--- config.mk ---
export PLATFORM = ihp-sg13g2
export DESIGN_NAME = csa_resolver
export DESIGN_NICKNAME = d
export VERILOG_FILES = /design/src/rtl/csa_resolver.sv
export SDC_FILE = /design/constraint.sdc
export NUM_CORES = 1
export LEC_CHECK = 0
export BUFFER_PORTS_ARGS = -buffer_cell sg13g2_buf_2
export CAP_MARGIN = 20
export CORE_MARGIN = 20
export CORE_UTILIZATION = 40
export CTS_CLUSTER_SIZE = 5
export DETAILED_ROUTE_END_ITERATION = 8
export HOLD_SLACK_MARGIN = 0.02
export SYNTH_ARGS = -nofsm -noshare
export SYNTH_HDL_FRONTEND = slang
export SYNTH_SLANG_ARGS = --single-unit
export TNS_END_PERCENT = 20
--- constraint.sdc ---
create_clock -name clk -period 1.86 [get_ports clk]
set_input_delay 0.372 -clock clk [delete_from_list [all_inputs] [get_ports clk]]
set_output_delay 0.372 -clock clk [all_outputs]
set_load 0.02 [all_outputs]
--- src/rtl/csa_resolver.sv ---
// rtl/csa_resolver.sv - carry-save pair to binary resolver, one CHUNK-bit slice per clock
//
// Computes Sum_out = S_in + 2*C_in by rippling a (CHUNK+1)-bit add over
// NUM_CHUNKS slices, one slice per cycle.
//
// Ports:
//   clk        rising-edge clock
//   rst        synchronous active-high reset
//   in_valid   S_in/C_in valid
//   in_ready   block can accept a new pair (registered)
//   S_in       carry-save sum vector, BIT_LEN bits
//   C_in       carry-save carry vector, weight 2, BIT_LEN bits
//   out_valid  Sum_out holds a resolved result (registered)
//   out_ready  downstream accepts the result
//   Sum_out    resolved result, BIT_LEN+2 bits

module csa_resolver #(
   parameter int BIT_LEN = 19,
   parameter int CHUNK   = 8
) (
   input  logic               clk,
   input  logic               rst,
   input  logic               in_valid,
   output logic               in_ready,
   input  logic [BIT_LEN-1:0] S_in,
   input  logic [BIT_LEN-1:0] C_in,
   output logic               out_valid,
   input  logic               out_ready,
   output logic [BIT_LEN+1:0] Sum_out
);

   localparam int W          = BIT_LEN + 2;
   localparam int NUM_CHUNKS = (W + CHUNK - 1) / CHUNK;
   localparam int PW         = NUM_CHUNKS * CHUNK;
   localparam int IDX_W      = (NUM_CHUNKS > 1) ? $clog2(NUM_CHUNKS) : 1;
   localparam int PW_W       = $clog2(PW);

   typedef enum logic [1:0] {
      IDLE = 2'd0,
      RUN  = 2'd1,
      DONE = 2'd2
   } state_t;

   state_t            state;
   logic [IDX_W-1:0]  idx;
   logic              carry;
   logic [PW-1:0]     x_reg;
   logic [PW-1:0]     y_reg;
   logic [PW-1:0]     res_reg;

   logic [PW_W-1:0]   base;
   logic [CHUNK-1:0]  x_chunk;
   logic [CHUNK-1:0]  y_chunk;
   logic [CHUNK:0]    slice;
   logic [PW-1:0]     res_next;

   assign base    = PW_W'(int'(idx) * CHUNK);
   assign x_chunk = x_reg[base +: CHUNK];
   assign y_chunk = y_reg[base +: CHUNK];
   assign slice   = {1'b0, x_chunk} + {1'b0, y_chunk} + {{CHUNK{1'b0}}, carry};

   // Result register with the current slice merged in; used both for the
   // running accumulation and for the final Sum_out capture on DONE entry.
   always_comb begin
      res_next = res_reg;
      res_next[base +: CHUNK] = slice[CHUNK-1:0];
   end

   // Padding bits above BIT_LEN+2 are always zero and never reach Sum_out.
   generate
      if (PW > W) begin : g_pad
         logic unused_pad;
         assign unused_pad = ^res_next[PW-1:W];
      end
   endgenerate

   always_ff @(posedge clk) begin
      if (rst) begin
         state     <= IDLE;
         in_ready  <= 1'b0;
         out_valid <= 1'b0;
         Sum_out   <= '0;
         idx       <= '0;
         carry     <= 1'b0;
         x_reg     <= '0;
         y_reg     <= '0;
         res_reg   <= '0;
      end else begin
         case (state)
            IDLE: begin
               in_ready <= 1'b1;
               // Handshake requires the registered in_ready, so the first
               // cycle after reset never accepts.
               if (in_valid && in_ready) begin
                  x_reg    <= PW'(S_in);
                  y_reg    <= PW'({C_in, 1'b0});
                  carry    <= 1'b0;
                  idx      <= '0;
                  in_ready <= 1'b0;
                  state    <= RUN;
               end
            end
            RUN: begin
               res_reg <= res_next;
               carry   <= slice[CHUNK];
               if (idx == IDX_W'(NUM_CHUNKS - 1)) begin
                  // Final carry out is always zero: W bits hold S + 2C exactly.
                  Sum_out   <= res_next[W-1:0];
                  out_valid <= 1'b1;
                  state     <= DONE;
               end else begin
                  idx <= idx + IDX_W'(1);
               end
            end
            DONE: begin
               if (out_ready) begin
                  out_valid <= 1'b0;
                  in_ready  <= 1'b1;
                  state     <= IDLE;
               end
            end
            default: begin
               state     <= IDLE;
               in_ready  <= 1'b0;
               out_valid <= 1'b0;
            end
         endcase
      end
   end

endmodule

Word level (Yosys, flattened, before mapping)
Index checks and enable logic that the tools add are counted.
{"block": "word_totals", "reg_bits": 90}
{"block": "op_classes", "shifts": 4, "mux": 16, "bitwise_logic": 2, "eq_ne": 7, "n_reduce_logical": 10, "addsub": 4}
{"cell": "24-bit by 6-bit indexed part select with 8-bit output", "n": 2}
{"cell": "24-bit bitwise mux", "n": 1}
{"cell": "8-bit by 7-bit variable shift with 24-bit output (first input constant)", "n": 1}
{"cell": "8-bit by 7-bit indexed part select with 24-bit output", "n": 1}
{"cell": "2-bit 2-to-1 mux", "n": 5}
{"cell": "8-bit by 8-bit adder with 9-bit output", "n": 1}
{"cell": "9-bit by 1-bit adder with 9-bit output", "n": 1}
{"cell": "3-bit AND reduction", "n": 3}
{"cell": "2-bit != test (second input constant)", "n": 4}
{"cell": "2-bit AND reduction", "n": 4}
{"cell": "5-bit negation with 7-bit output", "n": 1}
{"cell": "1-bit one-hot mux with 3 select lines", "n": 2}
{"cell": "2-bit one-hot mux with 3 select lines", "n": 1}
{"cell": "1-bit 2-to-1 mux", "n": 5}
{"cell": "2-bit == test (second input constant)", "n": 2}
{"cell": "2-bit one-hot mux with 2 select lines", "n": 1}
{"cell": "2-bit by 1-bit adder with 2-bit output (second input constant)", "n": 1}
{"cell": "2-bit by 1-bit == test with 1-bit output (second input constant)", "n": 1}
{"cell": "2-bit zero test", "n": 1}
{"cell": "1-bit inverter", "n": 2}
{"cell": "1-bit one-hot mux with 2 select lines", "n": 1}
{"cell": "2-bit nonzero test", "n": 1}
{"cell": "1-bit logical AND", "n": 1}

Longest topological paths before layout
Gate-level depths: netlist of run 1.
{"block": "depth", "ltp_word": 5, "mapped_depth": 12, "ltp_nobuf": 9}

Worst setup path after synthesis of run 1
No wires, ideal clock.
{"block": "synth_path", "path_kind": "register to register", "start": "register idx[1]", "end": "register res_reg[13]", "slack_ns": 0.342, "period_less_slack_ns": 1.518, "path_stages_with_launch": 12, "required_ns": 1.722, "setup_ns": 0.138, "n_path_buf": 2, "arrival_time_ns": 1.380, "cell_sequence": "dfrbpq_1 -> buf_8 -> mux2_1 -> a22oi_1 -> o21ai_1 -> o21ai_1 -> a21o_1 -> a22oi_1 -> buf_8 -> xor2_1 -> o21ai_1 -> a221oi_1"}
{"block": "synth_between", "elab_chain_len": 5, "elab_cells_between_ends": 8, "cone_classes": "add/sub: 3; shift: 4; mux: 1"}
{"element": "start: declaration", "line_no": "45", "text": "logic [IDX_W-1:0] idx;"}
{"element": "start signal: assignment", "line_no": "112", "text": "idx <= idx + IDX_W'(1);"}
{"element": "24-bit by 6-bit indexed part select with 8-bit output (on tied branches)", "line_no": "58, 59"}
{"element": "8-bit by 8-bit adder with 9-bit output", "line_no": "60", "text": "assign slice = {1'b0, x_chunk} + {1'b0, y_chunk} + {{CHUNK{1'b0}}, carry};"}
{"element": "9-bit by 1-bit adder with 9-bit output", "line_no": "60"}
{"element": "8-bit by 7-bit indexed part select with 24-bit output", "line_no": "66", "text": "res_next[base +: CHUNK] = slice[CHUNK-1:0];"}
{"element": "24-bit bitwise mux *", "line_no": "66"}
{"element": "end signal: assignment", "line_no": "104", "text": "res_reg <= res_next;"}
{"element": "end: declaration", "line_no": "49", "text": "logic [PW-1:0] res_reg;"}
Every way passes the cells marked *; elsewhere a longest branch is shown, timed or not.
A chain may end at the register's enable or synchronous reset.

Worst setup path after layout of run 1
{"block": "layout_path", "start": "register idx[1]", "end": "register res_reg[15]"}
The elaborated chain is that of the path after synthesis.

==> results of run 1 <==
## synthesized netlist by cell type (2+ instances only)
master,n,area [um2]
nand2_1,131,950.7
dfrbpq_1,82,4017
a21oi_1,78,707.6
nor2_1,41,297.6
buf_1,27,196.0
o21ai_1,20,181.4
inv_1,13,70.76
nor3_1,11,99.79
xor2_1,11,159.7
a22oi_1,10,108.5
and2_1,9,81.65
mux2_1,8,145.2
xnor2_1,8,116.1
a221oi_1,6,87.09
nand3_1,6,54.43
or2_1,6,54.43
nor2b_1,5,45.36
buf_8,4,94.35
a21o_1,3,38.10
nand2b_1,3,27.22
and3_1,2,25.40
buf_2,2,18.14
## placed cells by master, fill, tap and decap left out
cell and count:
buf_2 69, and2_1 9, and4_1 1, o21ai_1 20, nand3_1 6, nor3_1 10
or2_1 6, buf_1 42, a221oi_1 6, and3_1 2, a21oi_2 1, buf_8 16
nor3_2 2, tiehi 82, a22oi_1 10, a21o_1 3, nor2b_1 5, dfrbpq_2 1
xnor2_1 8, nor2_1 41, dfrbpq_1 81, buf_4 1, or3_1 1, a21oi_1 77
nand4_1 1, nand2b_1 3, nand2_1 131, xor2_1 11, inv_1 27, mux2_1 8
nor2b_2 1
## repair_timing
item / 4_1_cts / 5_1_grt
hold endpoints to repair: 0 / 0
gates resized for setup: 0 / 3
setup buffers: 0 / 4
setup endpoints to repair: 0 / 6
## through the flow
step | utilization (%) | total power [mW] | setup TNS, ps | worst slack [ps] | cells
2_1_floorplan | - | 2.691 | 0 | 342.0 | 574
3_3_place_gp | 48.29 | 2.771 | 0 | 150.0 | 647
3_5_place_dp | 48.29 | 2.776 | 0 | 58.24 | 647
4_1_cts | 50.85 | 3.932 | 0 | 43.17 | 678
5_1_grt | 51.09 | 4.044 | -1.633 | -1.633 | 682
6_report | 51.09 | 3.909 | 0 | 119.6 | 682
## worst max-delay path, cell delays in order (launching register included)
cell      delay (ps)
dfrbpq_2         230
buf_1            120
mux2_1           180
a22oi_1          120
nor2b_1          150
nor3_2            50
nor2b_1          120
a22oi_1          170
buf_1            110
mux2_1           140
o21ai_1           70
a221oi_1         120
## power by group through the flow
stage          clock network [mW]  registers [mW]  logic, mW
2_1_floorplan                   0            2.50      0.190
3_3_place_gp                    0            2.51      0.262
3_5_place_dp                    0            2.51      0.267
4_1_cts                      1.18            2.48      0.268
5_1_grt                      1.25            2.49      0.309
6_report                     1.15            2.48      0.272
## routing by layer
metal,vias to the layer above,global-route usage (%),share of wire (%)
Metal1,1985,-,-
Metal2,1565,14.62,51
Metal3,42,10.70,47
Metal4,0,0,1.5
Metal5,-,0,0
## path summary, 6_finish.rpt
path	to	slack [ps]	depth (start not counted)
worst max-delay path	res_reg[15]$_SDFFE_PP0P_	120	11
worst min-delay path	x_reg[3]$_SDFFE_PP0P_	210	3
worst max register to register	res_reg[15]$_SDFFE_PP0P_	120	11
worst min register to register	Sum_out[7]$_SDFFE_PP0P_	290	2
## area by class of cell
type                    instances  area (um2)
inverters                      13       70.76
clock inverters                14       76.20
fillers                      1098        8945
flip-flops and latches         82        4019
multi-input cells             363        3260
clock buffers                  17       391.9
tie cells                      82       595.1
repair buffers                111       930.8
## kinds of logic (layout without fill, tap and decap cells)
group / Yosys count / count (layout) / share of synthesized area (%)
compound gates: 117 / 117 / 14.65
flops: 82 / 82 / 52.40
xor+xnor: 19 / 19 / 3.598
buf+inv: 47 / 155 / 5.136
simple gates: 219 / 219 / 22.23
mux: 8 / 8 / 1.894
other cells: 1 / 82 / 0.09468
==> impl_results.md, run 1 <==
* Design area at 9344 um2
* Full die area at 31840 um2
* Drt total wl at 14.00 mm
* Reg power frac at between 60 and 70%
* Pleak at roughly 590 nW
* Vias at 3592
* Metal2 wire length at between 7 and 8 mm
* Share of layout cells above drive strength 1 at 13.34%
* TritonCTS Buffers at 17
* Vias in the first global route at 3937
* Core Rows at 35
* Critical Path AT at 1930 ps
* Seq/Total Area, Yosys at 52.40%
* Power per cell area at 418.4 nW/um2
* Metal4 routed WL at just over 200 um
* Placed Area at 8833 um2
* Clk buf depth at 2
* Drc violations at 0
* Critical path type: reg2reg
* Tcrit/Tclk final at 93.57%
* DR vias/cell at approximately 5.3
* Max Clk Rate at 0.5746 GHz
* Post-synthesis sequential element count at 82
* Max-slew violations at 0
* Failing checks: fanout limit
* Pint at approximately 3.2 mW
* Predominant post-synthesis flop cell: dfrbpq_1
* Worst-margin pin slew at 516.9 ps
* Critical path startpoint category: flip-flop
* Sw Share at 17.31%
* Clk pwr share at 29.5%
* Syn Inst Count at ~490
* Metal3 routed WL at around 6.6 mm
* Hold path start: S_in[3]
* Hold-fix buffers, CTS at 0
* Max Clock Skew at between 4 and 5 ps
* Final setup fails at 0
* CP max FO at 8
* Worst skew pair latency at between 300 and 400 ps
* Initial core utilization at 41.91%
* Worst Path Required at 2050 ps
* Comb pwr share at ~7.0%
* Sink Count at 82
* Max cap viols at 0
* Hold_ws at 208.9 ps
* Worst VDD drop at 4604 uV
* Global-route wire length before repair at 22.92 mm
* Final min period at around 1700 ps
* Chip height at 178.4 um
* Tap Count at 0
* CP startpoint: idx[1]$_SDFFE_PP0P_
* Diode count at 0
* Worst-path clk slew at 40 ps
* Slew margin rel. at 79.39%
* Boundary pin count at 65
* CTS tree: done
* Crit end category: flip-flop
* Netlist Area Pre-Place at 7666 um2
* Final ANT Viol Nets at 0
* Antenna violations before repair at 0
* Largest net degree at the start of global routing at 17
* Synth-to-Final Area Change at 21.89%
* Worst hold path class: in2reg
* Pins over their fanout limit at 1
* Initial drt markers at 103
* I/O Buffers at 64
* Status: finished, violations left
* Synthesis warning total at 1
* HPWL reported at the end of detailed placement at roughly 11 mm
* GPL Wtd Cong at 0.5144
* Mean routed wirelength per cell at around 21 um
* Sw power at 676.6 uW
* Final Hold Fails at 0
* Grt total ovfl at 0
* DR pass1 iterations at 4
* Max reg flops at 21
* Nets at 712
* GR Util All Layers at about 6.2%
* Root Buffer: buf_4
* Synth cell types at 29
* Die width at 178.4 um
* Reg2reg start: idx[1]$_SDFFE_PP0P_
* Htree depth at 4
* Synth Area per Inst at ~16 um2
* Area of the core at 18290 um2
(Power assumes the default switching activity.)
==> run 2, diff against run 1 <==
--- a/config.mk
+++ b/config.mk
@@ -12,6 +12,7 @@
 export CTS_CLUSTER_SIZE = 5
 export DETAILED_ROUTE_END_ITERATION = 8
 export HOLD_SLACK_MARGIN = 0.02
+export PLACE_DENSITY = 0.66
 export SYNTH_ARGS = -nofsm -noshare
 export SYNTH_HDL_FRONTEND = slang
 export SYNTH_SLANG_ARGS = --single-unit
==> run 2 against run 1 <==
Compared with the run above: the flow still finishes with violations (fanout limit); sequential power hardly changed; flip-flop and latch count stayed put; die area stayed put; cell area is 0.25% higher; critical path type unchanged; highest routed layer unchanged.
==> impl_results.md, run 2 (synthesized netlist as in run 1, its figures left out) <==
* Drt total wl at 14.47 mm (was 14.00 mm)
* Critical path startpoint category: flip-flop (unchanged)
* Pins over their fanout limit at 1 (unchanged)
* Hold_ws at 181.2 ps (was 208.9 ps)
* Unrepaired setup endpoints after global routing: no
* Critical Path AT at 1930 ps (about the same)
* Worst Path Required at 2060 ps (was 2050 ps)
* Antenna violations before repair at 0 (unchanged)
* CTS tree: done (unchanged)
* Initial drt markers at 126 (was 103)
* Root Buffer: buf_4 (unchanged)
* Power per cell area at 418.1 nW/um2 (was 418.4 nW/um2)
* Full die area at 31840 um2 (unchanged)
* Critical path type: reg2reg (unchanged)
* Global-route wire length before repair at 23.60 mm (was 22.92 mm)
* Commonest non-fill, non-tap cell in the layout: nand2_1 (unchanged)
* Worst VDD drop at 9320 uV (was 4604 uV)
* Tcrit/Tclk final at 92.86% (was 93.57%)
* Grt total ovfl at 0 (unchanged)
* Slew margin rel. at 87.88% (was 79.39%)
* Status: finished, violations left (unchanged)
* Vias at 3580 (was 3592)
* Boundary pin count at 65 (unchanged)
* Htree depth at 4 (unchanged)
* Slowest cell on crit path: dfrbpq_2 (unchanged)
* Chip height at 178.4 um (unchanged)
* I/O Buffers at 64 (unchanged)
* Mean routed wirelength per cell at 21.12 um (was 20.52 um)
* Metal3 routed WL at 6.701 mm (was 6.625 mm)
* Sink Count at 82 (unchanged)
* Metal2 wire length at 7.692 mm (was 7.162 mm)
* Vias in the first global route at 3915 (was 3937)
* Final Hold Fails at 0 (unchanged)
* Core Util, Final at 51.22% (was 51.09%)
* Worst-path clk slew at 40 ps (about the same)
* Crit end category: flip-flop (unchanged)
* Max reg flops at 21 (unchanged)
* DR vias/cell at 5.226 (was 5.267)
* CP max FO at 8 (unchanged)
* Finished Layout Cells at 685 (was 682)
* Metal4 routed WL at 76 um (was 207 um)
* Max cap viols at 0 (unchanged)
* Worst skew pair latency at 340 ps (was 330 ps)
* Synth-to-Final Area Change at 22.20% (was 21.89%)
* Worst hold path class: in2reg (unchanged)
* Worst-margin pin slew at 304.0 ps (was 516.9 ps)
* Clk buf depth at 2 (unchanged)
* Die width at 178.4 um (unchanged)
* R2R depth at 12 (was 11)
* Drc violations at 0 (unchanged)
* Commonest non-fill, non-tap cells in the layout: nand2_1 (131), tiehi (82), dfrbpq_1 (81) (unchanged)
* Final min period at 1727 ps (was 1740 ps)
* Dpl cells at 646 (was 647)
* Share of layout cells above drive strength 1 at 13.28% (was 13.34%)
* CP cell instances: buf_4 > mux2_1 > a22oi_1 > o21ai_1 > o21ai_1 > a21o_1 > a22oi_1 > buf_2 > buf_4 > a21oi_1 > mux2_1 > a221oi_1 (was buf_1 > mux2_1 > a22oi_1 > nor2b_1 > nor3_2 > nor2b_1 > a22oi_1 > buf_1 > mux2_1 > o21ai_1 > a221oi_1)
* GPL Wtd Cong at 0.5204 (was 0.5144)
* Core Rows at 35 (unchanged)
* DR pass1 iterations at 4 (unchanged)
* Final setup fails at 0 (unchanged)
* Max Clk Rate at 0.5790 GHz (was 0.5746 GHz)
* GR Util All Layers at 6.456% (was 6.227%)
* Initial core utilization at 41.91% (unchanged)
* HPWL reported at the end of detailed placement at 11.58 mm (was 11.15 mm)
* TritonCTS Buffers at 17 (unchanged)
* Hold-fix buffers, CTS at 0 (unchanged)
* Pleak at 585.8 nW (was 589.5 nW)
* Slowest Stage Delay on Critical Path at 210 ps (was 230 ps)
* Hold-critical path depth at 2 (was 3)
* Nets at 715 (was 712)
* Max Clock Skew at 9.926 ps (was 4.215 ps)
* Failing checks: fanout limit (unchanged)
* Area of the core at 18290 um2 (unchanged)
* Tot Pwr at 3.917 mW (was 3.909 mW)
* Largest net degree at the start of global routing at 17 (unchanged)
* Diode count at 0 (unchanged)
* Final ANT Viol Nets at 0 (unchanged)
* Max-slew violations at 0 (unchanged)
* Tap Count at 0 (unchanged)
-- run 2: area by class of cell --
cell class | count | area [um2]
sequential | 82 | 4019
multi-input combinational | 363 | 3248
fill | 1117 | 8921
tie | 82 | 595.1
inverter | 13 | 70.76
timing repair buffer | 114 | 967.1
clock buffer | 17 | 391.9
clock inverter | 14 | 76.20
-- run 2: routing by layer --
layer	vias up	global-route usage, %	part of all wire, %
Metal4	0	0	0.53
Metal5	-	0	0
Metal3	33	10.60	46
Metal1	1993	-	-
Metal2	1554	15.79	53
-- run 2: path summary, 6_finish.rpt --
check                                              from                  endpoint  slack, ps
worst min register to register  res_reg[3]$_SDFFE_PP0P_   Sum_out[3]$_SDFFE_PP0P_        290
worst max register to register      idx[1]$_SDFFE_PP0P_  res_reg[15]$_SDFFE_PP0P_        130
worst max-delay path                idx[1]$_SDFFE_PP0P_  res_reg[15]$_SDFFE_PP0P_        130
worst min-delay path                                rst  Sum_out[15]$_SDFFE_PP0P_        180
-- run 2: where the power goes --
part,switching [mW],internal [mW]
clock network,0.485,0.672
logic,0.170,0.106
registers,0.0275,2.46
-- run 2: metrics by stage --
step | area, um2 | setup TNS, ps | setup WS (ps)
final | 9368 | 0 | 132.7
after CTS | 9328 | 0 | 43.09
after floorplan | 8254 | 0 | 342.0
after global routing | 9368 | 0 | 15.00
after detailed placement | 8831 | -31.89 | -31.89
after global placement | 8831 | 0 | 75.36
-- run 2: timing repair --
| action | in CTS | in global routing |
|---|---|---|
| setup buffers | 3 | 5 |
| pin swaps | 1 | 2 |
| hold endpoints to repair | 0 | 0 |
| endpoints found under the setup margin | 1 | 6 |
| gates resized for setup | 0 | 1 |
-- run 2: worst max-delay path, delay by kind of cell (launching register included) --
family | cells | cell delay [ps]
buffers and inverters | 3 | 320
DFF | 1 | 210
AOI/OAI and AO/OA | 7 | 720
muxes | 2 | 350
==> run 3, diff against run 2 <==
==> constraint.sdc (replaced) <==
create_clock -name clk -period 2 [get_ports clk]
set_input_delay 0.4 -clock clk [delete_from_list [all_inputs] [get_ports clk]]
set_output_delay 0.4 -clock clk [all_outputs]
set_load 0.02 [all_outputs]
==> run 3 against run 2 <==
Compared with the run above: the run still ends with fanout limit unresolved; power decreased by 7.2%; critical path type unchanged; die area unchanged; final cell count down 0.73%; cell area is 0.56% lower; largest cell class unchanged; sequential share of layout area is 0.22 points higher; register-to-register slack hardly changed; via count decreased by 0.84%.
==> impl_results.md, run 3 (synthesized netlist as in run 1, its figures left out) <==
* Pleak at 592.5 nW (was 585.8 nW)
* Final setup fails at 0 (unchanged)
* Drc violations at 0 (unchanged)
* Slowest Stage Delay on Critical Path at 240 ps (was 210 ps)
* I/O Buffers at 64 (unchanged)
* Slowest cell on crit path: dfrbpq_1 (was dfrbpq_2)
* Core Rows at 35 (unchanged)
* Commonest non-fill, non-tap cells in the layout: nand2_1 (131), dfrbpq_1 (82), tiehi (82) (was nand2_1 (131), tiehi (82), dfrbpq_1 (81))
* Largest net degree at the start of global routing at 17 (unchanged)
* TritonCTS Buffers at 17 (unchanged)
* DR pass1 iterations at 4 (unchanged)
* Design area at 9315 um2 (was 9368 um2)
* Drt total wl at 14.44 mm (was 14.47 mm)
* Worst Path Required at 2190 ps (was 2060 ps)
* Vias at 3550 (was 3580)
* Status: finished, violations left (unchanged)
* Diode count at 0 (unchanged)
* Clk buf depth at 2 (unchanged)
* Reg power frac at 63.5% (was 63.4%)
* Max Clock Skew at 3.504 ps (was 9.926 ps)
* Tap Count at 0 (unchanged)
* Placed Area at 8820 um2 (was 8831 um2)
* Hold_ws at 209.7 ps (was 181.2 ps)
* Clk pwr share at 29.5% (about the same)
* Full die area at 31840 um2 (unchanged)
* Worst hold path class: in2reg (unchanged)
* Commonest non-fill, non-tap cell in the layout: nand2_1 (unchanged)
* Nets at 710 (was 715)
* Slew margin rel. at 84.39% (was 87.88%)
* Setup TNS at 0 ps (unchanged)
* Tcrit/Tclk final at 93.28% (was 92.86%)
* DR vias/cell at 5.221 (was 5.226)
* Initial drt markers at 95 (was 126)
* Pint at 3.005 mW (was 3.234 mW)
* Worst VDD drop at 8163 uV (was 9320 uV)
* Final Hold Fails at 0 (unchanged)
* Worst-path clk slew at 40 ps (about the same)
* Critical path type: reg2reg (unchanged)
* Final min period at 1866 ps (was 1727 ps)
* CP cell instances: buf_4 > mux2_1 > a22oi_1 > o21ai_1 > o21ai_1 > a21o_1 > a22oi_1 > buf_1 > a21oi_1 > mux2_1 > a221oi_1 (was buf_4 > mux2_1 > a22oi_1 > o21ai_1 > o21ai_1 > a21o_1 > a22oi_1 > buf_2 > buf_4 > a21oi_1 > mux2_1 > a221oi_1)
* Global-route wire length before repair at 23.40 mm (was 23.60 mm)
* Mean routed wirelength per cell at 21.24 um (was 21.12 um)
* Worst-margin pin slew at 391.5 ps (was 304.0 ps)
* HPWL reported at the end of detailed placement at 11.37 mm (was 11.58 mm)
* Root Buffer: buf_4 (unchanged)
* Critical path startpoint category: flip-flop (unchanged)
* Final ANT Viol Nets at 0 (unchanged)
* Comb pwr share at 7.0% (about the same)
* Crit end category: flip-flop (unchanged)
* Vias in the first global route at 3889 (was 3915)
* Max Clk Rate at 0.5360 GHz (was 0.5790 GHz)
* CP max FO at 8 (unchanged)
* Pins over their fanout limit at 1 (unchanged)
* Sw power at 629.4 uW (was 681.8 uW)
* Fillers at 1096 (was 1117)
* Chip height at 178.4 um (unchanged)
* Hold-fix buffers, CTS at 0 (unchanged)
* Boundary pin count at 65 (unchanged)
* Area of the core at 18290 um2 (unchanged)
* Power per cell area at 390.2 nW/um2 (was 418.1 nW/um2)
* Die width at 178.4 um (unchanged)
* Grt total ovfl at 0 (unchanged)
* Share of layout cells above drive strength 1 at 12.50% (was 13.28%)
* Unrepaired setup endpoints after global routing: no (unchanged)
* Antenna violations before repair at 0 (unchanged)
* Max-slew violations at 0 (unchanged)
* Crit path buffers/inverters at 2 (was 3)
* Worst skew pair latency at 340 ps (about the same)
* Sink Count at 82 (unchanged)
* Synth-to-Final Area Change at 21.51% (was 22.20%)
* CTS tree: done (unchanged)
* Max cap viols at 0 (unchanged)
* GR Util All Layers at 6.447% (was 6.456%)
* GPL Wtd Cong at 0.5204 (unchanged)
* Htree depth at 4 (unchanged)
* Failing checks: fanout limit (unchanged)
* Critical Path AT at 2060 ps (was 1930 ps)
* Sw Share at 17.32% (was 17.41%)
* Tot Pwr at 3.635 mW (was 3.917 mW)
* CP delay by family, top: compound AO/OA/AOI/OAI gates (unchanged)
* Initial core utilization at 41.91% (unchanged)
* Max reg flops at 21 (unchanged)
==> run 3: final timing paths <==
kind                                                from                  endpoint  slack, ps  depth (start not counted)
worst max register to register       idx[1]$_SDFFE_PP0P_  res_reg[15]$_SDFFE_PP0P_        130                         11
worst min-delay path                                 rst  Sum_out[15]$_SDFFE_PP0P_        210                          2
worst min register to register  res_reg[14]$_SDFFE_PP0P_  Sum_out[14]$_SDFFE_PP0P_        300                          2
worst max-delay path                 idx[1]$_SDFFE_PP0P_  res_reg[15]$_SDFFE_PP0P_        130                         11
==> run 3: power groups by stage <==
stage          sequential (mW)  combinational [mW]  clock [mW]
4_1_cts                   2.31               0.251        1.10
3_5_place_dp              2.33               0.250           0
3_3_place_gp              2.33               0.245           0
6_report                  2.31               0.253        1.07
5_1_grt                   2.31               0.287        1.17
2_1_floorplan             2.33               0.177           0
==> run 3: final cells by class <==
type                    instances  area [um2]  share of cell area [%]
clock buffers                  17       391.9                   4.207
multi-input cells             363        3248                   34.87
flip-flops and latches         82        4017                   43.12
clock inverters                14       76.20                  0.8181
inverters                      13       70.76                  0.7596
repair buffers                109       916.3                   9.836
tie cells                      82       595.1                   6.389
==> run 3: metrics by stage <==
stage / worst slack (ps) / util, % / cells
after floorplan: 482.0 / - / 574
after global placement: 195.5 / 48.22 / 646
after detailed placement: 96.32 / 48.22 / 646
after CTS: 82.49 / 50.78 / 677
after global routing: 15.68 / 50.93 / 680
final: 134.4 / 50.93 / 680
==> run 3: layer usage <==
metal,routed length [um],global-route usage (%)
Metal5,0,0
Metal4,228,0
Metal3,6698,10.89
Metal2,7514,15.38
==> run 3: worst reg2reg max path, stage by stage, from the launching register on <==
cell	delay [ps]
dfrbpq_1	240
buf_4	150
mux2_1	170
a22oi_1	150
o21ai_1	150
o21ai_1	120
a21o_1	120
a22oi_1	160
buf_1	110
a21oi_1	80
mux2_1	170
a221oi_1	90
==> run 3: repair_timing <==
item	in CTS	in global routing
setup endpoints to repair	0	2
setup buffers	0	3
gates resized for setup	0	1
